### src/rtl/reg_file_mp.sv
// Two-read/one-write register file with write-to-read bypass, optional zero register
// and a hardware clear sequencer that zeroes the array after reset or on request.
module reg_file_mp #(
    parameter int unsigned          DATA_W   = 32,
    parameter int unsigned          ADDR_W   = 4,
    parameter logic [DATA_W-1:0]    IDLE_VAL = {DATA_W{1'b1}},
    parameter bit                   ZERO_REG = 1'b0
) (
    input  logic              clk,
    input  logic              rst_n,
    input  logic              clr_n,
    input  logic [ADDR_W-1:0] dir_a,
    input  logic [ADDR_W-1:0] dir_b,
    input  logic              re_a_n,
    input  logic              re_b_n,
    input  logic [ADDR_W-1:0] dir_wr,
    input  logic [DATA_W-1:0] di,
    input  logic              we_n,
    output logic [DATA_W-1:0] dat_a,
    output logic [DATA_W-1:0] dat_b,
    output logic              valid_a,
    output logic              valid_b,
    output logic              ready
);

    localparam int unsigned DEPTH = 2 ** ADDR_W;

    typedef enum logic {CLEAR, RUN} state_t;

    state_t            state, state_next;
    logic [ADDR_W-1:0] clr_ptr, clr_ptr_next;
    logic [DATA_W-1:0] mem [DEPTH];

    logic              last_c;
    logic              wr_en_c;
    logic [DATA_W-1:0] rd_a_c, rd_b_c;
    logic [DATA_W-1:0] dat_a_next, dat_b_next;
    logic              valid_a_next, valid_b_next, ready_next;

    // Read mux: hard-wired zero first, then bypass of the in-flight write, then the array.
    function automatic logic [DATA_W-1:0] rd_sel(input logic [ADDR_W-1:0] dir);
        if (ZERO_REG && (dir == '0))
            return '0;
        else if (!we_n && (dir_wr == dir))
            return di;
        else
            return mem[dir];
    endfunction

    assign last_c  = (clr_ptr == ADDR_W'(DEPTH - 1));
    assign wr_en_c = (state == RUN) && !we_n && clr_n && !(ZERO_REG && (dir_wr == '0));
    assign rd_a_c  = rd_sel(dir_a);
    assign rd_b_c  = rd_sel(dir_b);

    // State register and clear pointer.
    always_ff @(posedge clk or negedge rst_n) begin
        if (!rst_n) begin
            state   <= CLEAR;
            clr_ptr <= '0;
        end else begin
            state   <= state_next;
            clr_ptr <= clr_ptr_next;
        end
    end

    // Next-state logic; the pointer wraps to 0 on the edge that clears the last entry.
    always_comb begin
        state_next   = state;
        clr_ptr_next = clr_ptr;
        case (state)
            CLEAR: begin
                clr_ptr_next = clr_ptr + ADDR_W'(1);
                if (last_c)
                    state_next = RUN;
            end
            RUN: begin
                if (!clr_n) begin
                    state_next   = CLEAR;
                    clr_ptr_next = '0;
                end
            end
            default: state_next = CLEAR;
        endcase
    end

    // Output next values; reads issued in the clear-request cycle still complete.
    always_comb begin
        dat_a_next   = IDLE_VAL;
        dat_b_next   = IDLE_VAL;
        valid_a_next = 1'b0;
        valid_b_next = 1'b0;
        ready_next   = 1'b0;
        if (state == RUN) begin
            ready_next = clr_n;
            if (!re_a_n) begin
                dat_a_next   = rd_a_c;
                valid_a_next = 1'b1;
            end
            if (!re_b_n) begin
                dat_b_next   = rd_b_c;
                valid_b_next = 1'b1;
            end
        end else begin
            ready_next = last_c;
        end
    end

    always_ff @(posedge clk or negedge rst_n) begin
        if (!rst_n) begin
            dat_a   <= IDLE_VAL;
            dat_b   <= IDLE_VAL;
            valid_a <= 1'b0;
            valid_b <= 1'b0;
            ready   <= 1'b0;
        end else begin
            dat_a   <= dat_a_next;
            dat_b   <= dat_b_next;
            valid_a <= valid_a_next;
            valid_b <= valid_b_next;
            ready   <= ready_next;
        end
    end

    // Array storage is deliberately outside reset; only the sequencer zeroes it.
    always_ff @(posedge clk) begin
        if (state == CLEAR)
            mem[clr_ptr] <= '0;
        else if (wr_en_c)
            mem[dir_wr] <= di;
    end

endmodule

### config.mk
export PLATFORM = asap7
export DESIGN_NAME = reg_file_mp
export DESIGN_NICKNAME = d
export VERILOG_FILES = /design/src/rtl/reg_file_mp.sv
export SDC_FILE = /design/constraint.sdc
export NUM_CORES = 1
export LEC_CHECK = 0
export ABC_AREA = 0
export BUFFER_PORTS_ARGS = -buffer_cell BUFx2_ASAP7_75t_R
export CAP_MARGIN = 20
export CORE_AREA = 3 3 34.1 34.3
export CORNER = WC
export DETAILED_ROUTE_END_ITERATION = 8
export DIE_AREA = 0 0 37.1 37.3
export HOLD_SLACK_MARGIN = 8.0
export PLACE_DENSITY = 0.69
export SLEW_MARGIN = 20
export SYNTH_ARGS = -nofsm -noshare
export SYNTH_HDL_FRONTEND = slang
export SYNTH_SLANG_ARGS = --single-unit
### constraint.sdc
# times in ps, capacitances in fF
create_clock -name clk -period 430 [get_ports clk]
set_input_delay 64.5 -clock clk [delete_from_list [all_inputs] [get_ports clk]]
set_output_delay 64.5 -clock clk [all_outputs]
set_load 10 [all_outputs]
Word level (Yosys, flattened, before mapping)
Memory sizes are Yosys's and may differ from the RTL's.
Index checks and enable logic that the tools add are counted.
{"block": "totals", "ram_bits": 512, "regBits": 72, "word_cells": 43, "mem_count": 1}
{"name": "mem", "words": 16, "word_bits": 32, "read_ports": 2, "rd_ports_with_merged_regs": 0, "wr": 1, "line": "32", "source": "logic [DATA_W-1:0] mem [DEPTH];"}
{"block": "op_classes", "add_sub_neg": 1, "n_reduce_logical": 6, "n_bitwise": 1, "muxes": 23, "eq_ne": 4}
{"cell": "32-bit 2-to-1 mux", "count": 7}
{"cell": "32-bit OR reduction", "count": 1}
{"cell": "1-bit 2-to-1 mux", "count": 12}
{"cell": "4-bit == test", "count": 2}
{"cell": "4-bit 2-to-1 mux", "count": 2}
{"cell": "4-bit one-hot mux with 2 select lines", "count": 1}
{"cell": "4-bit by 1-bit adder with 4-bit output (second input constant)", "count": 1}
{"cell": "4-bit == test (second input constant)", "count": 1}
{"cell": "1-bit logical AND", "count": 4}
{"cell": "2-bit inequality test (second input constant)", "count": 1}
{"cell": "1-bit one-hot mux with 2 select lines", "count": 1}
{"cell": "1-bit zero test", "count": 1}
{"cell": "1-bit inverter", "count": 1}

Longest topological paths before layout
Gate-level depths: netlist (run 1).
{"block": "depth", "word_depth": 8, "ltp_mapped": 9, "mapped_depth_nobuf": 5}

Worst setup path before layout (run 1)
Ideal clock, no wire load.
{"block": "synth_timing", "path_type": "register -> register", "startpoint": "reg, netlist name ready", "endpoint": "mem mem[2][23]", "t_required_ps": 401.9, "arrival_time_ps": 449.7, "path_slack_ps": -47.9, "path_stages_with_launch": 9, "setup_ps": 28.1, "period_less_slack_ps": 477.9, "path_buffers": 3, "path_cell_list": "DFFASRHQNx1 > INVx3 > AND4x1 > BUFx6f > OA211x2 > BUFx6f > BUFx6f > AND4x1 > AO21x2"}
{"element": "to (decl)", "line": "32"}

==> impl_summary.txt, run 1 <==
----------------------------------------------------
[Outcome]
  Outcome ... finished with violations
  Failing checks ... setup timing

[Final layout]
  Antenna diode instance count ... 0
  Share of post-route cells with drive strength above 1 ... 0.360
  Commonest non-fill, non-tap cells in the layout ... 529 x NAND2x1, 515 x OA211x2, 512 x DFFHQNx1
  Most common cell after layout, fill and taps aside ... NAND2x1
  Combined flip-flop and latch cell area ... 176 um2
  Core utilization of the finished layout ... 0.550
  Synthesis-to-layout area growth ... 10.8%
  Fill cell instance count of the final layout ... 4859
  Multi-input gate area in the final layout ... 256 um2
  # nets final ... 4040

[Drt]
  Total vias in the final route ... 39700
  Routed Wire Length ... 15000 um
  Detailed-routing iteration count for the pre-antenna-repair pass ... 5
  Detailed router's first-iteration violation count ... 1391
  Post-route DRC violation count ... 0
  Final antenna-violating net count ... 0
  Routed length per instance ... 3.49 um
  Vias per cell ... 9.21

[Worst setup path]
  Most used cell, CP ... BUFx6f
  Critical path capture point type ... flip-flop
  Slowest-stage cell, CP ... OR4x2
  Kind of critical path ... flip-flop to flip-flop
  Setup crit start kind ... flip-flop
  Required @ worst endpoint ... 539 ps
  Worst path max stage delay ... 98 ps
  Crit-path cells ... BUFx6f > BUFx6f > OA31x2 > OR4x2 > BUFx6f > OR3x1 > OAI21x1
  Maximum fanout along the worst path ... 24
  Critical path data arrival time ... 595 ps

[Yosys]
  Number of instances in the synthesized netlist ... 3764
  Area of the mapped netlist ... 479 um2
  Distinct cell type count of the synthesized netlist ... 42
  Number of register bits inferred by synthesis ... 583
  Share of the yosys chip area belonging to registers ... 0.368
  Syn avg cell area ... 0.127 um2
  Synthesis Warnings ... 1
  Fraction of synthesis flops using an asynchronous set or reset pin ... 0.122
  Top_reg_cell synth ... DFFHQNx1

[Clock network]
  Clock insertion delay at the later pin of the skew report ... 141 ps
  Maximum level of the CTS H-tree ... 2
  Number of buffers created by CTS ... 36
  Clock transition time at the flip-flop clock pins of the worst setup and hold paths ... 23 ps
  Clock tree from TritonCTS ... done
  Maximum clock insertion buffer count ... 3
  Cell chosen for the clock root ... BUFx8
  Sinks on Clock Net ... 583

[Global routing]
  Largest net degree at the start of global routing ... 57
  Remaining global-route overflow ... 0
  Vias in the first global route ... 33500
  Total global routing track utilization ... 0.122
  First-pass GRT wire length ... 21100 um

[Floorplan]
  Starting utilization of the core area ... 0.497
  Number of I/O pins ... 117
  Placeable Area ... 964 um2
  Die width ... 37.1 um
  Num rows ... 115
  Overall die area ... 0.00138 mm2
  Die height ... 37.3 um

[Pwr]
  Peak supply drop ... 0.00625 V
  PwrDens ... 11600 mW/mm2
  Leakage power of the design ... 6990 nW

[Timing]
  Setup repair after global routing missed its margin ... true
  Post-Route Setup TNS ... -21530 ps
  Final critical-path required period ... 487 ps
  Top achievable clock speed ... 2060 MHz
  Worst Skew ... 15.9 ps
  Transition time of the tightest slew-check pin ... 165 ps
  Final number of setup-violating endpoints ... 513
  Final worst setup slack ... -56.6 ps
  Final period utilization ... 1.13
  Final number of hold-violating endpoints ... 0
  Relative max-transition margin ... 0.484
  Final Slew Violations ... 0

[Place]
  Weighted congestion at the end of routability-driven global placement ... 0.613
  Port Buffer Count ... 116
  Placed wire-length estimate after detailed placement ... 9380 um

[Run]
  Max-capacitance violation count ... 0

[Min path]
  Tightest Hold Check Type ... input pin to flip-flop

----------------------------------------------------
[synth_stat cells (8+ instances only)]
cell type | number | area, um2
DFFHQNx1 | 512 | 149
AND3x1 | 131 | 11.5
AO21x1 | 132 | 11.5
BUFx12f | 8 | 2.10
BUFx2 | 264 | 19.2
INVx1 | 332 | 14.5
AOI21x1 | 128 | 14.9
NAND2x1 | 556 | 48.6
DFFASRHQNx1 | 71 | 26.9
AND4x1 | 131 | 13.4
OR3x1 | 262 | 22.9
NOR2x1 | 12 | 1.05
OA211x2 | 515 | 60.1
OA21x2 | 65 | 6.63
BUFx6f | 23 | 3.35
OAI21x1 | 258 | 30.1
AO21x2 | 63 | 6.43
BUFx3 | 123 | 10.8
XNOR2x2 | 9 | 1.44
OA33x2 | 128 | 18.7
[sequential cells by signal, summed over array words and instances, names as in the netlist]
name     count
mem        512
dat_a       32
dat_b       32
clr_ptr      4
ready        1
valid_a      1
valid_b      1
[final timing paths]
path,from,endpoint,slack [ps],cells past startpoint
max in group asynchronous,rst_n,dat_b[0],324,4
max reg2reg,ready,mem[0][18],-57,7
min,di[15],dat_a[15],14,3
max,ready,mem[0][18],-57,7
min reg2reg,mem[0][28],mem[0][28],76,1
min in group asynchronous,rst_n,dat_a[20],22,4
[repair_timing]
action | in CTS | in global routing
setup endpoints to repair | 513 | 513
hold buffers | 73 | 1
setup buffers | 11 | 4
cloned | 20 | 8
pin swaps | 30 | 18
hold endpoints to repair | 221 | 1
[layer usage]
metal,vias up,GRT usage,routed length [um]
M3,3804,0.246,7110
M2,21600,0.279,4830
M6,0,0,6
M5,10,0.0235,446
M4,393,0.0452,2620
M1,13800,-,-
M7,-,0,0
[through the flow]
stage	instance area (um2)	instances	total power, mW	hold slack (ps)	worst slack, ps
after floorplan	491	3834	4.57	21.7	-39.8
after global placement	497	4123	4.87	75.8	-49.5
after detailed placement	497	4123	4.90	76.2	-52.9
after CTS	526	4292	6.01	8.09	-48.6
after global routing	530	4305	6.26	8.23	-61.5
final	530	4305	6.13	14.3	-56.6
[final cells by class]
cell class	count	area share
clock inverters	9	0.00225
well taps	288	0.0158
flip-flops and latches	583	0.332
tie cells	71	0.00586
inverters	335	0.0280
clock buffers	56	0.0257
multi-input cells	2433	0.482
repair buffers	530	0.108
[worst max-delay path: cells and delay by family, from the launching register on]
kind                   cells  cell delay, ps
AND/OR/NAND/NOR            2             157
buffers and inverters      3             129
flip-flops                 1              92
AO/OA/AOI/OAI              2              68
[power breakdown]
part           switching (mW)  internal (mW)  leakage, nW
sequential              0.449           2.08         1620
clock                   0.471          0.523          305
combinational            1.47           1.13         5070
total                    2.39           3.73         6990
[cells by family after synthesis]
kind of cell,Yosys count,synth area share
AOI/OAI and AO/OA,1304,0.315
and+or+nand+nor,1109,0.208
buffers and inverters,757,0.106
DFF,583,0.368
xor gates and xnor gates,10,0.00335
other,1,0.0000913
Power figures use the tool's default switching activity.
==> run 2: changes to the inputs <==
- RECOVER_POWER: unset -> 100
==> run 2 against run 1 <==
  * The run still ends with setup timing unresolved
  * Register-to-register slack about the same
  * Non-clock buffer count stayed put
  * Utilization about the same
  * Combinational power about the same
  * Final area about the same
  * Fmax is essentially flat
  * Critical path depth stayed put
  * Sequential share of layout area is essentially flat
  * Sequential cell count did not move
  * Clock skew about the same
  * Setup slack improved by 0.31 ps
  * Critical endpoint unchanged
==> impl_summary.txt, run 2 (synthesis gave the netlist of run 1 again) <==
----------------------------------------------------
[Outcome]
  Outcome ... finished with violations
  Failing checks ... setup timing

[Worst setup path]
  Reg2reg start ... ready
  Most used cell, CP ... BUFx6f
  Critical path data arrival time ... 595 ps (about the same)
  Beginning of the critical path ... ready
  Setup crit start kind ... flip-flop
  Critical path capture point type ... flip-flop
  Maximum fanout along the worst path ... 24 (unchanged)
  Slowest-stage cell, CP ... OR4x2
  Crit-path leading delay family ... simple AND/OR/NAND/NOR gates
  Kind of critical path ... flip-flop to flip-flop
  Crit-path cells ... BUFx6f > BUFx6f > OA31x2 > OR4x2 > BUFx6f > OR3x1 > OAI21x1
  CP Buf/Inv Count ... 3 (unchanged)
  Worst path max stage delay ... 98 ps (about the same)
  Required @ worst endpoint ... 539 ps (about the same)

[Floorplan]
  Die width ... 37.1 um (unchanged)
  Placeable Area ... 964 um2 (unchanged)
  Die height ... 37.3 um (unchanged)
  Num rows ... 115 (unchanged)
  Starting utilization of the core area ... 0.497 (unchanged)
  Overall die area ... 0.00138 mm2 (unchanged)
  Number of I/O pins ... 117 (unchanged)

[Clock network]
  Clock insertion delay at the later pin of the skew report ... 141 ps (about the same)
  Cell chosen for the clock root ... BUFx8
  Clock transition time at the flip-flop clock pins of the worst setup and hold paths ... 23 ps (about the same)
  Number of buffers created by CTS ... 36 (unchanged)
  Clock tree from TritonCTS ... done
  Maximum level of the CTS H-tree ... 2 (unchanged)
  Maximum clock insertion buffer count ... 3 (unchanged)
  Sinks on Clock Net ... 583 (unchanged)

[Global routing]
  Remaining global-route overflow ... 0 (unchanged)
  First-pass GRT wire length ... 21100 um (unchanged)
  Vias in the first global route ... 33500 (unchanged)
  Largest net degree at the start of global routing ... 57 (unchanged)
  Total global routing track utilization ... 0.122 (unchanged)

[Pwr]
  Fraction of power spent switching nets ... 0.391 (about the same)
  Part of the total power dissipated in the clock network ... 0.162 (about the same)
  Internal power ... 3.73 mW (about the same)
  Power share of the combinational group ... 0.426 (about the same)
  Peak supply drop ... 0.00624 V (about the same)
  P_sw ... 2.39 mW (about the same)
  Sequential share of power ... 0.412 (about the same)
  Pwr Total ... 6.13 mW (about the same)
  PwrDens ... 11600 mW/mm2 (about the same)
  Leakage power of the design ... 6980 nW (-0.20%)

[Final layout]
  Combined flip-flop and latch cell area ... 176 um2 (unchanged)
  Antenna diode instance count ... 0 (unchanged)
  # nets final ... 4040 (unchanged)
  Flip-flop count of the largest register after layout ... 512 (unchanged)
  Register containing the most flip-flops in the final layout ... mem
  Synthesis-to-layout area growth ... 10.7% (about the same)
  Share of post-route cells with drive strength above 1 ... 0.360 (unchanged)
  Core utilization of the finished layout ... 0.550 (about the same)
  Top Registers ... mem (512), dat_a (32), dat_b (32)
  Fill cell instance count of the final layout ... 4866 (+0.14%)
  Multi-input gate area in the final layout ... 256 um2 (unchanged)
  Most common cell after layout, fill and taps aside ... NAND2x1
  Commonest non-fill, non-tap cells in the layout ... 529 x NAND2x1, 515 x OA211x2, 512 x DFFHQNx1

[Drt]
  Post-route DRC violation count ... 0 (unchanged)
  Detailed-routing iteration count for the pre-antenna-repair pass ... 5 (unchanged)
  Routed length per instance ... 3.49 um (about the same)
  Vias per cell ... 9.21 (about the same)
  Final antenna-violating net count ... 0 (unchanged)
  Routed Wire Length ... 15000 um (about the same)
  Detailed router's first-iteration violation count ... 1391 (unchanged)
  Total vias in the final route ... 39700 (-0.0050%)

[Timing]
  Worst Skew ... 15.9 ps (+0.000100 ps)
  Final period utilization ... 1.13 (about the same)
  Relative max-transition margin ... 0.173 (-0.310)
  Final number of hold-violating endpoints ... 0 (unchanged)
  Transition time of the tightest slew-check pin ... 265 ps (+99.3 ps)
  Final worst setup slack ... -56.3 ps (+0.312 ps)
  Top achievable clock speed ... 2060 MHz (about the same)
  Final number of setup-violating endpoints ... 536 (+4.5%)
  Final critical-path required period ... 486 ps (-0.312 ps)
  Final Slew Violations ... 0 (unchanged)
  Setup repair after global routing missed its margin ... true

[Place]
  Weighted congestion at the end of routability-driven global placement ... 0.613 (unchanged)
  Port Buffer Count ... 116 (unchanged)
  Placed wire-length estimate after detailed placement ... 9380 um (unchanged)

[Min path]
  Startpoint of the worst hold path ... di[15]
  Tightest Hold Check Type ... input pin to flip-flop

[Run]
  Max-capacitance violation count ... 0 (unchanged)

----------------------------------------------------
run 2: changes by cell type in the layout (fill, tap and decap cells not counted):
cell / before / now
BUFx2: 271 / 278
BUFx5: 16 / 14
BUFx6f: 129 / 125
BUFx3: 63 / 62
run 2: path summary, 6_finish.rpt:
path	cells past startpoint	endpoint	slack, ps
max	7	mem[0][18]	-56
min	3	dat_a[15]	14
max reg2reg	7	mem[0][18]	-56
min reg2reg	1	mem[0][28]	76
max in group asynchronous	4	dat_b[0]	189
min in group asynchronous	4	dat_a[25]	52
run 2: per-layer routing:
metal,GRT usage,wire length [um],up-vias
M1,-,-,13800
M2,0.279,4820,21600
M3,0.246,7110,3811
M4,0.0452,2620,395
M5,0.0235,450,10
M6,0,6,0
M7,0,0,-
run 2: through the flow:
stage          cell area (um2)  setup slack, ps  cells  hold slack (ps)  setup TNS [ps]
3_5_place_dp               497            -52.9   4123             76.2          -21878
2_1_floorplan              491            -39.8   3834             21.7          -13406
4_1_cts                    526            -48.6   4292             8.09          -19396
6_report                   530            -56.3   4305             14.3          -21630
3_3_place_gp               497            -49.5   4123             75.8          -20350
5_1_grt                    530            -61.5   4305             8.23          -25592
run 2: area by class of cell:
cell class                 count  area share
tap                          288      0.0158
timing repair buffer         530       0.107
clock buffer                  56      0.0257
tie                           71     0.00586
clock inverter                 9     0.00226
sequential                   583       0.332
multi-input combinational   2433       0.482
inverter                     335      0.0280
run 2: power groups by stage:
stage | Sequential [mW] | Clock [mW] | Combinational [mW]
3_3_place_gp | 2.56 | 0 | 2.31
4_1_cts | 2.52 | 0.991 | 2.50
2_1_floorplan | 2.52 | 0 | 2.05
6_report | 2.53 | 0.994 | 2.61
5_1_grt | 2.55 | 1.03 | 2.67
3_5_place_dp | 2.57 | 0 | 2.33
run 2: tightest hold or removal path, cell delays in order:
cell and delay [ps]:
BUFx2 24, BUFx2 44, OA21x2 42
run 2: repair_timing:
action                                 in CTS  in global routing
setup buffers                              11                  4
pin swaps                                  30                 18
gates cloned                               20                  8
endpoints found under the hold margin     221                  1
setup endpoints to repair                 513                513
hold buffers                               73                  1
